$ cat config.mk
export PLATFORM = ihp-sg13g2
export DESIGN_NAME = press_pulse_gen
export DESIGN_NICKNAME = d
export VERILOG_FILES = /design/src/rtl/press_pulse_gen.sv
export SDC_FILE = /design/constraint.sdc
export NUM_CORES = 1
export LEC_CHECK = 0
export BUFFER_PORTS_ARGS = -buffer_cell sg13g2_buf_1
export CORE_MARGIN = 20
export CORE_UTILIZATION = 45
export CTS_CLUSTER_DIAMETER = 60
export DETAILED_ROUTE_END_ITERATION = 16
export PLACE_DENSITY = 0.68
export SYNTH_ARGS = -nofsm -noshare
export SYNTH_HDL_FRONTEND = slang
export SYNTH_SLANG_ARGS = --single-unit
$ cat constraint.sdc
create_clock -name clk -period 1.4 [get_ports clk]
set_clock_uncertainty 0.05 [all_clocks]
set_input_delay 0.28 -clock clk [delete_from_list [all_inputs] [get_ports clk]]
set_output_delay 0.28 -clock clk [all_outputs]
set_load 0.02 [all_outputs]
$ cat src/rtl/press_pulse_gen.sv
// Two-player press front end: sync, debounce and one-shot move pulses.
// Optional CPU-driven player 2 enabled by defining PRESS_PULSE_CPU_P2_EN.
module press_pulse_gen #(
    parameter int DEBOUNCE_CYCLES = 4,
    parameter int CNT_W           = 8
) (
    input  logic       clk,
    input  logic       reset,
    input  logic       key_p1_n,
    input  logic       key_p2_n,
`ifdef PRESS_PULSE_CPU_P2_EN
    input  logic       cpu_mode,
    input  logic [9:0] cpu_level,
`endif
    input  logic       freeze,
    output logic       p1in,
    output logic       p2in,
    output logic       tie
);

    localparam logic [CNT_W-1:0] CNT_MAX = CNT_W'(DEBOUNCE_CYCLES - 1);

    logic [1:0]       s1_q, s1_d;
    logic [1:0]       s2_q, s2_d;
    logic [1:0]       deb_q, deb_d;
    logic [CNT_W-1:0] cnt_q [2];
    logic [CNT_W-1:0] cnt_d [2];
    logic [1:0]       q;
    logic             p1_q, p1_d;
    logic             p2_q, p2_d;
    logic             tie_q, tie_d;

`ifdef PRESS_PULSE_CPU_P2_EN
    logic [9:0] lfsr_q, lfsr_d;

    // x^10 + x^7 + 1, shifting left; the seed keeps it off the all-zero state
    always_comb begin
        lfsr_d = {lfsr_q[8:0], lfsr_q[9] ^ lfsr_q[6]};
    end

    always_ff @(posedge clk) begin
        if (reset) lfsr_q <= 10'h001;
        else       lfsr_q <= lfsr_d;
    end
`endif

    always_comb begin
        s1_d  = {key_p2_n, key_p1_n};
        s2_d  = s1_q;
        deb_d = deb_q;
        q     = 2'b00;
        for (int i = 0; i < 2; i++) begin
            cnt_d[i] = cnt_q[i];
            if (s2_q[i] == deb_q[i]) begin
                cnt_d[i] = '0;
            end else if (cnt_q[i] == CNT_MAX) begin
                deb_d[i] = s2_q[i];
                cnt_d[i] = '0;
                // only the falling edge of the debounced level is a press
                q[i]     = ~s2_q[i];
            end else begin
                cnt_d[i] = cnt_q[i] + 1'b1;
            end
        end
`ifdef PRESS_PULSE_CPU_P2_EN
        if (cpu_mode) begin
            s1_d[1]  = 1'b1;
            s2_d[1]  = 1'b1;
            deb_d[1] = 1'b1;
            cnt_d[1] = '0;
            q[1]     = (lfsr_q < cpu_level) && !p2_q;
        end
`endif
        p1_d  = q[0] & ~q[1] & ~freeze;
        p2_d  = q[1] & ~q[0] & ~freeze;
        tie_d = q[0] &  q[1] & ~freeze;
    end

    always_ff @(posedge clk) begin
        if (reset) begin
            s1_q     <= 2'b11;
            s2_q     <= 2'b11;
            deb_q    <= 2'b11;
            cnt_q[0] <= '0;
            cnt_q[1] <= '0;
            p1_q     <= 1'b0;
            p2_q     <= 1'b0;
            tie_q    <= 1'b0;
        end else begin
            s1_q     <= s1_d;
            s2_q     <= s2_d;
            deb_q    <= deb_d;
            cnt_q[0] <= cnt_d[0];
            cnt_q[1] <= cnt_d[1];
            p1_q     <= p1_d;
            p2_q     <= p2_d;
            tie_q    <= tie_d;
        end
    end

    assign p1in = p1_q;
    assign p2in = p2_q;
    assign tie  = tie_q;

endmodule

==> reports/metrics.cfg, run 1 <==
[sta]
hold_viol_final=0
max_freq_mhz=891
post-route-min-period_ps=1120
tightest_slew_ps=336
final_max_slew_viol_count=0
slew-limit-headroom_pct=86.6
fin_tns_setup_ps=0
rsz0062_at_grt=false
finalCritPeriodShare_pct=80.1
setup-violations-final=0
drv_fanout=0

[detailed_routing]
wl_um=2380
vias_per_cell=4.96
num_vias=665
drc=0
antenna_left=0
wire_per_inst_um=17.7
wl_metal2_um=1420
drtPass1Iterations=4
wl_metal3_um=959
drt_iter0_drc=14
metal4_length_um=0

[clocking]
h-tree-depth=2
cts_resized=0
max-clock-path-buffers=2
cts-buffers-inserted=5
cts_setup_buffers=0
cts.sinks=25
cts_tree=built
clk_pin_slew_worst_paths_ps=80
postCtsHoldBufs=0
clkLatencyLatePin_ps=200
cts-root-buf=buf_2

[synthesis]
synth-seq-cells=25
yosysWarnings=1
synthCells=96
postSynthAreaPerCell_um2=20.6
ys_types=20
ys_seq_area_share_pct=61.9
syn_area_mm2=0.00198

[worst_setup_path]
cp.arrival_ps=1140
regToRegSetupSlack_ps=280
rr_worst_depth=4
slowest_delay_ps=230
rr_endpoint=p2in
critPathMaxFanout=5
crit_required_ps=1420
critPathKind=reg -> reg
r2r_start=cnt_q[0][12]
critical_path.top_delay_family=simple AND/OR/NAND/NOR gates
cp.buffers_inverters=0
cpMostUsedCell=or4_1
cp_slowest_cell=dfrbpq_1
cp_cell_sequence=or4_1 > or4_1 > or2_1 > nor4_2
worst-path-stages=4
cp-end-kind=register
startpoint_type=register

[floorplanning]
die_y_um=106
core_area_mm2=0.00398
io_pins=8
taps=0
rows=16
start_util_pct=49.7
die_w_um=106
dieArea_mm2=0.0113

[place]
gp_congestion=0.478
hpwl_um=1780
place_area_mm2=0.00219
port_buffers=7

[global_routing]
grt_antenna_before_repair=0
grt_overflow_total=0
grt_max_degree=9
first_global_vias=687
grt.total_usage_pct=3.31
grt_pass1_wl_um=3930

[min_path]
hold_path_depth=2
worstHoldEndpoint=p2in
min_path_type=in -> reg
worstHoldStart=freeze

[cells_and_area]
drive_gt1_share_pct=4.48
postLayoutCellArea_mm2=0.00225
fillers=213
area_growth_pct=13.9
fin_nets=138
n_antenna_cell=0

[outcome]
outcome=finished clean

[power]
ir_drop_uv=3210
cellPowerDensity_mw_per_mm2=528
p_leak_nw=116

[job]
cap_viol_max_count=0

==> kinds of logic after synthesis <==
kind of cell / count (synthesis) / synth area share, %
flops: 25 / 61.9
mux: 1 / 0.917
other cells: 1 / 0.367
buf+inv: 2 / 0.917
xor+xnor: 15 / 11.0
compound gates: 2 / 1.10
simple gates: 50 / 23.8
==> worst max path at each step <==
stage / from / endpoint
CTS: cnt_q[0][12] / p2in
finish: cnt_q[0][12] / p2in
detailed placement: cnt_q[0][12] / p2in
floorplan: cnt_q[0][4] / tie
global placement: cnt_q[0][4] / p1in
global route: cnt_q[0][4] / cnt_q[0][7]
==> where the power goes <==
group	internal [mW]	switching, mW
Combinational	0.00644	0.0148
Sequential	0.944	0.00264
Clock	0.0783	0.145
==> cells in the mapped netlist <==
library cell	number	area (um2)
dfrbpq_1	25	1220
nor2_1	19	138
xor2_1	11	160
or2_1	6	54.4
or4_1	5	72.6
nand2_1	4	29.0
nand2b_1	4	36.3
nand3_1	4	36.3
xnor2_1	4	58.1
and4_1	2	29.0
buf_2	2	18.1
nand4_1	2	21.8
a21o_1	1	12.7
a21oi_1	1	9.07
mux2_1	1	18.1
nand3b_1	1	12.7
nor2b_1	1	9.07
nor3_1	1	9.07
nor4_2	1	21.8
tiehi	1	7.26
==> per-layer routing <==
| metal | part of all wire [%] | global-route usage, % | vias up |
|---|---|---|---|
| Metal2 | 60 | 8.88 | 278 |
| Metal4 | 0 | 0 | 0 |
| Metal3 | 40 | 4.87 | 0 |
| Metal5 | 0 | 0 | - |
| Metal1 | - | - | 387 |
==> placed cells by master (no fill, tap or decap), drive strengths merged, types with 2 or more instances in the layout <==
master	Yosys	final
and4	2	2
buf	2	13
dfrbpq	25	25
inv	0	3
nand2	4	4
nand2b	4	4
nand3	4	4
nand4	2	2
nor2	19	19
or2	6	6
or4	5	5
tiehi	1	25
xnor2	4	4
xor2	11	11
==> registers in the layout (all words and copies together) (netlist names) <==
register	count
s1_q	2
tie	1
p1in	1
p2in	1
s2_q	2
deb_q	2
cnt_q	16
==> area by class of cell <==
class / instances / area (um2) / area share [%]
repair buffers: 8 / 58.1 / 2.58
clock inverters: 3 / 16.3 / 0.725
clock buffers: 5 / 45.4 / 2.01
tie cells: 25 / 181 / 8.05
flip-flops and latches: 25 / 1220 / 54.3
multi-input cells: 68 / 728 / 32.3
==> per-stage QoR <==
step	hold slack, ps	utilization, %	cells	setup slack (ps)	power, mW
floorplan	216	-	120	373	0.982
global placement	219	55.1	126	316	0.986
detailed placement	221	55.1	126	289	0.987
CTS	167	56.7	134	269	1.20
global route	171	56.7	134	173	1.23
finish	178	56.7	134	278	1.19
No activity file was read; power rests on OpenSTA's default activity.
==> inputs of run 2 (changes only) <==
Settings changed: PLACE_DENSITY 0.68 to 0.7.
Clock period 1.4 ns to 0.95 ns, I/O delays scaled along.
==> run 2 against run 1 <==
Effect of this change:
- the flow now finishes with violations (negative setup slack)
- via count rose by 13%
- combinational power rose by 86%
- setup slack worse by 400 ps
- fmax is 5.0% higher
- wire length increased by 17%
- register-to-register slack worse by 400 ps
- sequential share of layout area is 5.4 points lower
- clock power rose by 48%
- global-route usage rose by 0.62 points
- utilization grew 6.5 points
- sequential power is 48% higher
- cell count is 17% higher
- largest cell class unchanged
==> reports/metrics.cfg, run 2 (synthesis results as in run 1) <==
[floorplanning]
rows=16
dieArea_mm2=0.0113
die_w_um=106
start_util_pct=49.7
taps=0
die_y_um=106
io_pins=8
core_area_mm2=0.00398

[cells_and_area]
drive_gt1_share_pct=19.1
top_register=cnt_q
n_antenna_cell=0
final_util_pct=63.2
area_growth_pct=27.1
final_cell_mix=26 x buf_1, 25 x tiehi, 22 x dfrbpq_1
mostFrequentLayoutCell=buf_1
finalNonFillerCells=157
largest_reg_flops=16
fin_nets=161
postLayoutCellArea_mm2=0.00251

[clocking]
max-clock-path-buffers=2
clk_pin_slew_worst_paths_ps=70
h-tree-depth=2
cts_tree=built
cts.sinks=25
clkLatencyLatePin_ps=200
cts-buffers-inserted=5
postCtsHoldBufs=0
cts-root-buf=buf_2

[sta]
final_max_slew_viol_count=0
tightest_slew_ps=137
worst_slack_ps=-119
finalCritPeriodShare_pct=112
post-route-min-period_ps=1070
fin_hold_ws_ps=99.7
fin_tns_setup_ps=-1080
drv_fanout=0
hold_viol_final=0
max_freq_mhz=936
slew-limit-headroom_pct=94.5
setup-violations-final=15
rsz0062_at_grt=true

[power]
cellPowerDensity_mw_per_mm2=703
ir_drop_uv=4980
p_leak_nw=101
totalPowerFinal_mw=1.77

[place]
place_area_mm2=0.00234
gp_congestion=0.492
place_ws_ps=-92.7
placed_cells=145
port_buffers=7
hpwl_um=1980

[worst_setup_path]
rr_worst_depth=5
regToRegSetupSlack_ps=-120
startpoint_type=register
rr_endpoint=deb_q[0]
cp-end-kind=register
cp.arrival_ps=1120
critPathKind=reg -> reg
crit_required_ps=1000
r2r_start=cnt_q[0][6]
critPathMaxFanout=4

[global_routing]
grt_overflow_total=0
first_global_vias=782
grt_max_degree=9
grt.total_usage_pct=3.93
grt_antenna_before_repair=0
grt_pass1_wl_um=4570

[detailed_routing]
vias_per_cell=4.78
num_vias=751
wire_per_inst_um=17.7
wl_um=2780
drtPass1Iterations=4
wl_metal2_um=1680
antenna_left=0
metal4_length_um=89
drc=0
wl_metal3_um=1020
drt_iter0_drc=50

[min_path]
worstHoldStart=freeze
min_path_type=in -> reg
worstHoldEndpoint=p2in
hold_path_depth=2

[outcome]
outcome=finished with violations
violations=negative setup slack

[job]
cap_viol_max_count=0

==> run 2: cell count changes in the layout (fill, tap and decap cells not counted), sizes merged <==
cell and delta:
buf +23
==> run 2: report_power, final <==
part / switching [mW] / internal (mW)
clock: 0.215 / 0.115
sequential: 0.00348 / 1.39
combinational: 0.0263 / 0.0133
total: 0.245 / 1.52
==> run 2: cell type report <==
cell class                      instances  area [um2]
Clock buffer                            5        45.4
Clock inverter                          3        16.3
Fill cell                             200        1460
Multi-Input combinational cell         68         791
Sequential cell                        25        1230
Tie cell                               25         181
Timing Repair Buffer                   31         249
==> run 2: worst max path at each step <==
stage          endpoint   startpoint  slack [ps]  cells after the start
3_5_place_dp        tie  cnt_q[0][3]         -90                      4
4_1_cts            p1in  cnt_q[0][6]        -110                      4
3_3_place_gp        tie  cnt_q[0][3]         -80                      4
6_report       deb_q[0]  cnt_q[0][6]        -120                      5
2_1_floorplan       tie  cnt_q[0][4]         -40                      4
5_1_grt             tie  cnt_q[0][6]        -180                      4
==> run 2: timing repair <==
action                     CTS  global route
setup endpoints to repair   18            19
resized for setup           13             7
setup buffers                1             3
pin swaps                   17             5
==> run 2: per-layer routing <==
| layer | share of wire [%] | global-route usage [%] |
|---|---|---|
| Metal3 | 37 | 5.17 |
| Metal2 | 60 | 11.4 |
| Metal5 | 0 | 0 |
| Metal4 | 3.2 | 0 |
==> run 2: critical path, stage by stage (launching register included) <==
cell and delay [ps]:
dfrbpq_2 200, or4_1 200, or4_1 200, buf_1 90, mux2_1 120, or2_1 100
==> inputs of run 3 (changes only) <==
--- a/config.mk
+++ b/config.mk
@@ -9,6 +9,6 @@
 export CORE_MARGIN = 20
-export CORE_UTILIZATION = 45
+export CORE_UTILIZATION = 51
 export CTS_CLUSTER_DIAMETER = 60
 export DETAILED_ROUTE_END_ITERATION = 16
-export PLACE_DENSITY = 0.7
+export PLACE_DENSITY = 0.78
 export SYNTH_ARGS = -nofsm -noshare
--- a/constraint.sdc
+++ b/constraint.sdc
@@ -4,2 +4,2 @@
 set_output_delay 0.19 -clock clk [all_outputs]
-set_load 0.02 [all_outputs]
+set_load 0.005 [all_outputs]
==> run 3 against run 2 <==
Effect of this change:
- the flow still finishes with violations (negative setup slack)
- setup slack lost 19 ps
- global-route usage grew 0.29 points
- sequential share of layout area shrank 0.35 points
- clock-buffer cell count is the same
- hold slack lost 14 ps
- cell area grew 0.72%
- cell count grew 1.3%
- critical endpoint unchanged
==> reports/metrics.cfg, run 3 (synthesis results as in run 1) <==
[outcome]
outcome=finished with violations
violations=negative setup slack

[cells_and_area]
largest_reg_flops=16
final_cell_mix=28 x buf_1, 25 x tiehi, 22 x dfrbpq_1
finalNonFillerCells=159
mostFrequentLayoutCell=buf_1
postLayoutCellArea_mm2=0.00253
fin_nets=163
area_growth_pct=28.0
drive_gt1_share_pct=19.5
final_util_pct=72.1
top_register=cnt_q
n_antenna_cell=0

[detailed_routing]
drc=0
antenna_left=0
wire_per_inst_um=19.0
wl_metal3_um=1080
wl_metal2_um=1880
vias_per_cell=4.82
wl_um=3020
drtPass1Iterations=4
num_vias=767
metal4_length_um=55
drt_iter0_drc=43

[min_path]
min_path_type=in -> reg
hold_path_depth=2
worstHoldStart=freeze
worstHoldEndpoint=p2in

[floorplanning]
die_y_um=102
die_w_um=102
io_pins=8
dieArea_mm2=0.0105
core_area_mm2=0.00351
taps=0
rows=15
start_util_pct=56.3

[worst_setup_path]
cp_cell_sequence=or4_1 > or4_1 > mux2_1 > or2_1
startpoint_type=register
critPathKind=reg -> reg
regToRegSetupSlack_ps=-140
cp.arrival_ps=1130
rr_endpoint=deb_q[0]
critical_path.top_delay_family=simple AND/OR/NAND/NOR gates
cp-end-kind=register
cp.buffers_inverters=0
crit_required_ps=990
cpMostUsedCell=or4_1
cp_slowest_cell=or4_1
r2r_start=cnt_q[0][3]
rr_worst_depth=4
slowest_delay_ps=260
critPathMaxFanout=4

[global_routing]
grt.total_usage_pct=4.22
grt_antenna_before_repair=0
grt_pass1_wl_um=4800
grt_overflow_total=0
first_global_vias=782
grt_max_degree=9

[sta]
final_max_slew_viol_count=0
fin_hold_ws_ps=86.1
setup-violations-final=18
rsz0062_at_grt=true
hold_viol_final=0
slew-limit-headroom_pct=94.9
finalCritPeriodShare_pct=114
tightest_slew_ps=129
drv_fanout=0
fin_tns_setup_ps=-1480
max_freq_mhz=920
worst_slack_ps=-137
post-route-min-period_ps=1090

[place]
hpwl_um=2160
gp_congestion=0.487
place_area_mm2=0.00235
port_buffers=7
placed_cells=147
place_ws_ps=-82.8

[power]
p_leak_nw=74.1
ir_drop_uv=11000
cellPowerDensity_mw_per_mm2=699
totalPowerFinal_mw=1.77

[clocking]
h-tree-depth=2
clk_pin_slew_worst_paths_ps=80
cts.sinks=25
cts-buffers-inserted=5
cts-root-buf=buf_2
max-clock-path-buffers=2
cts_tree=built
clkLatencyLatePin_ps=200

[job]
cap_viol_max_count=0

-- run 3: timing repair --
item / in CTS / in global routing
endpoints found under the setup margin: 18 / 19
hold buffers: 0 / 0
pin swaps: 13 / 15
gates resized for setup: 4 / 18
setup buffers: 1 / 3
endpoints found under the hold margin: 0 / 0
cloned: 0 / 0
-- run 3: per-layer routing --
layer / share of wire, % / global-route usage (%)
Metal2: 62 / 12.0
Metal3: 36 / 5.78
Metal4: 1.8 / 0
Metal5: 0 / 0
-- run 3: how the worst max path moves through the flow --
stage                 from       end  slack (ps)  cells past startpoint
2_1_floorplan  cnt_q[0][4]       tie         -40                      4
3_3_place_gp   cnt_q[0][3]      p1in         -60                      4
3_5_place_dp   cnt_q[0][3]      p1in         -80                      4
4_1_cts        cnt_q[0][3]      p1in        -110                      4
5_1_grt        cnt_q[0][3]      p1in        -190                      4
6_report       cnt_q[0][3]  deb_q[0]        -140                      4
-- run 3: final cells by class --
class	count	area, um2
Clock buffer	5	45.4
Clock inverter	3	16.3
Fill cell	158	980
Multi-Input combinational cell	68	795
Sequential cell	25	1230
Tie cell	25	181
Timing Repair Buffer	33	263
-- run 3: power by group --
part / switching, mW / total, mW / internal [mW]
Combinational: 0.0277 / 0.0412 / 0.0135
Sequential: 0.00349 / 1.40 / 1.39
Clock: 0.217 / 0.332 / 0.115
Total: 0.248 / 1.77 / 1.52
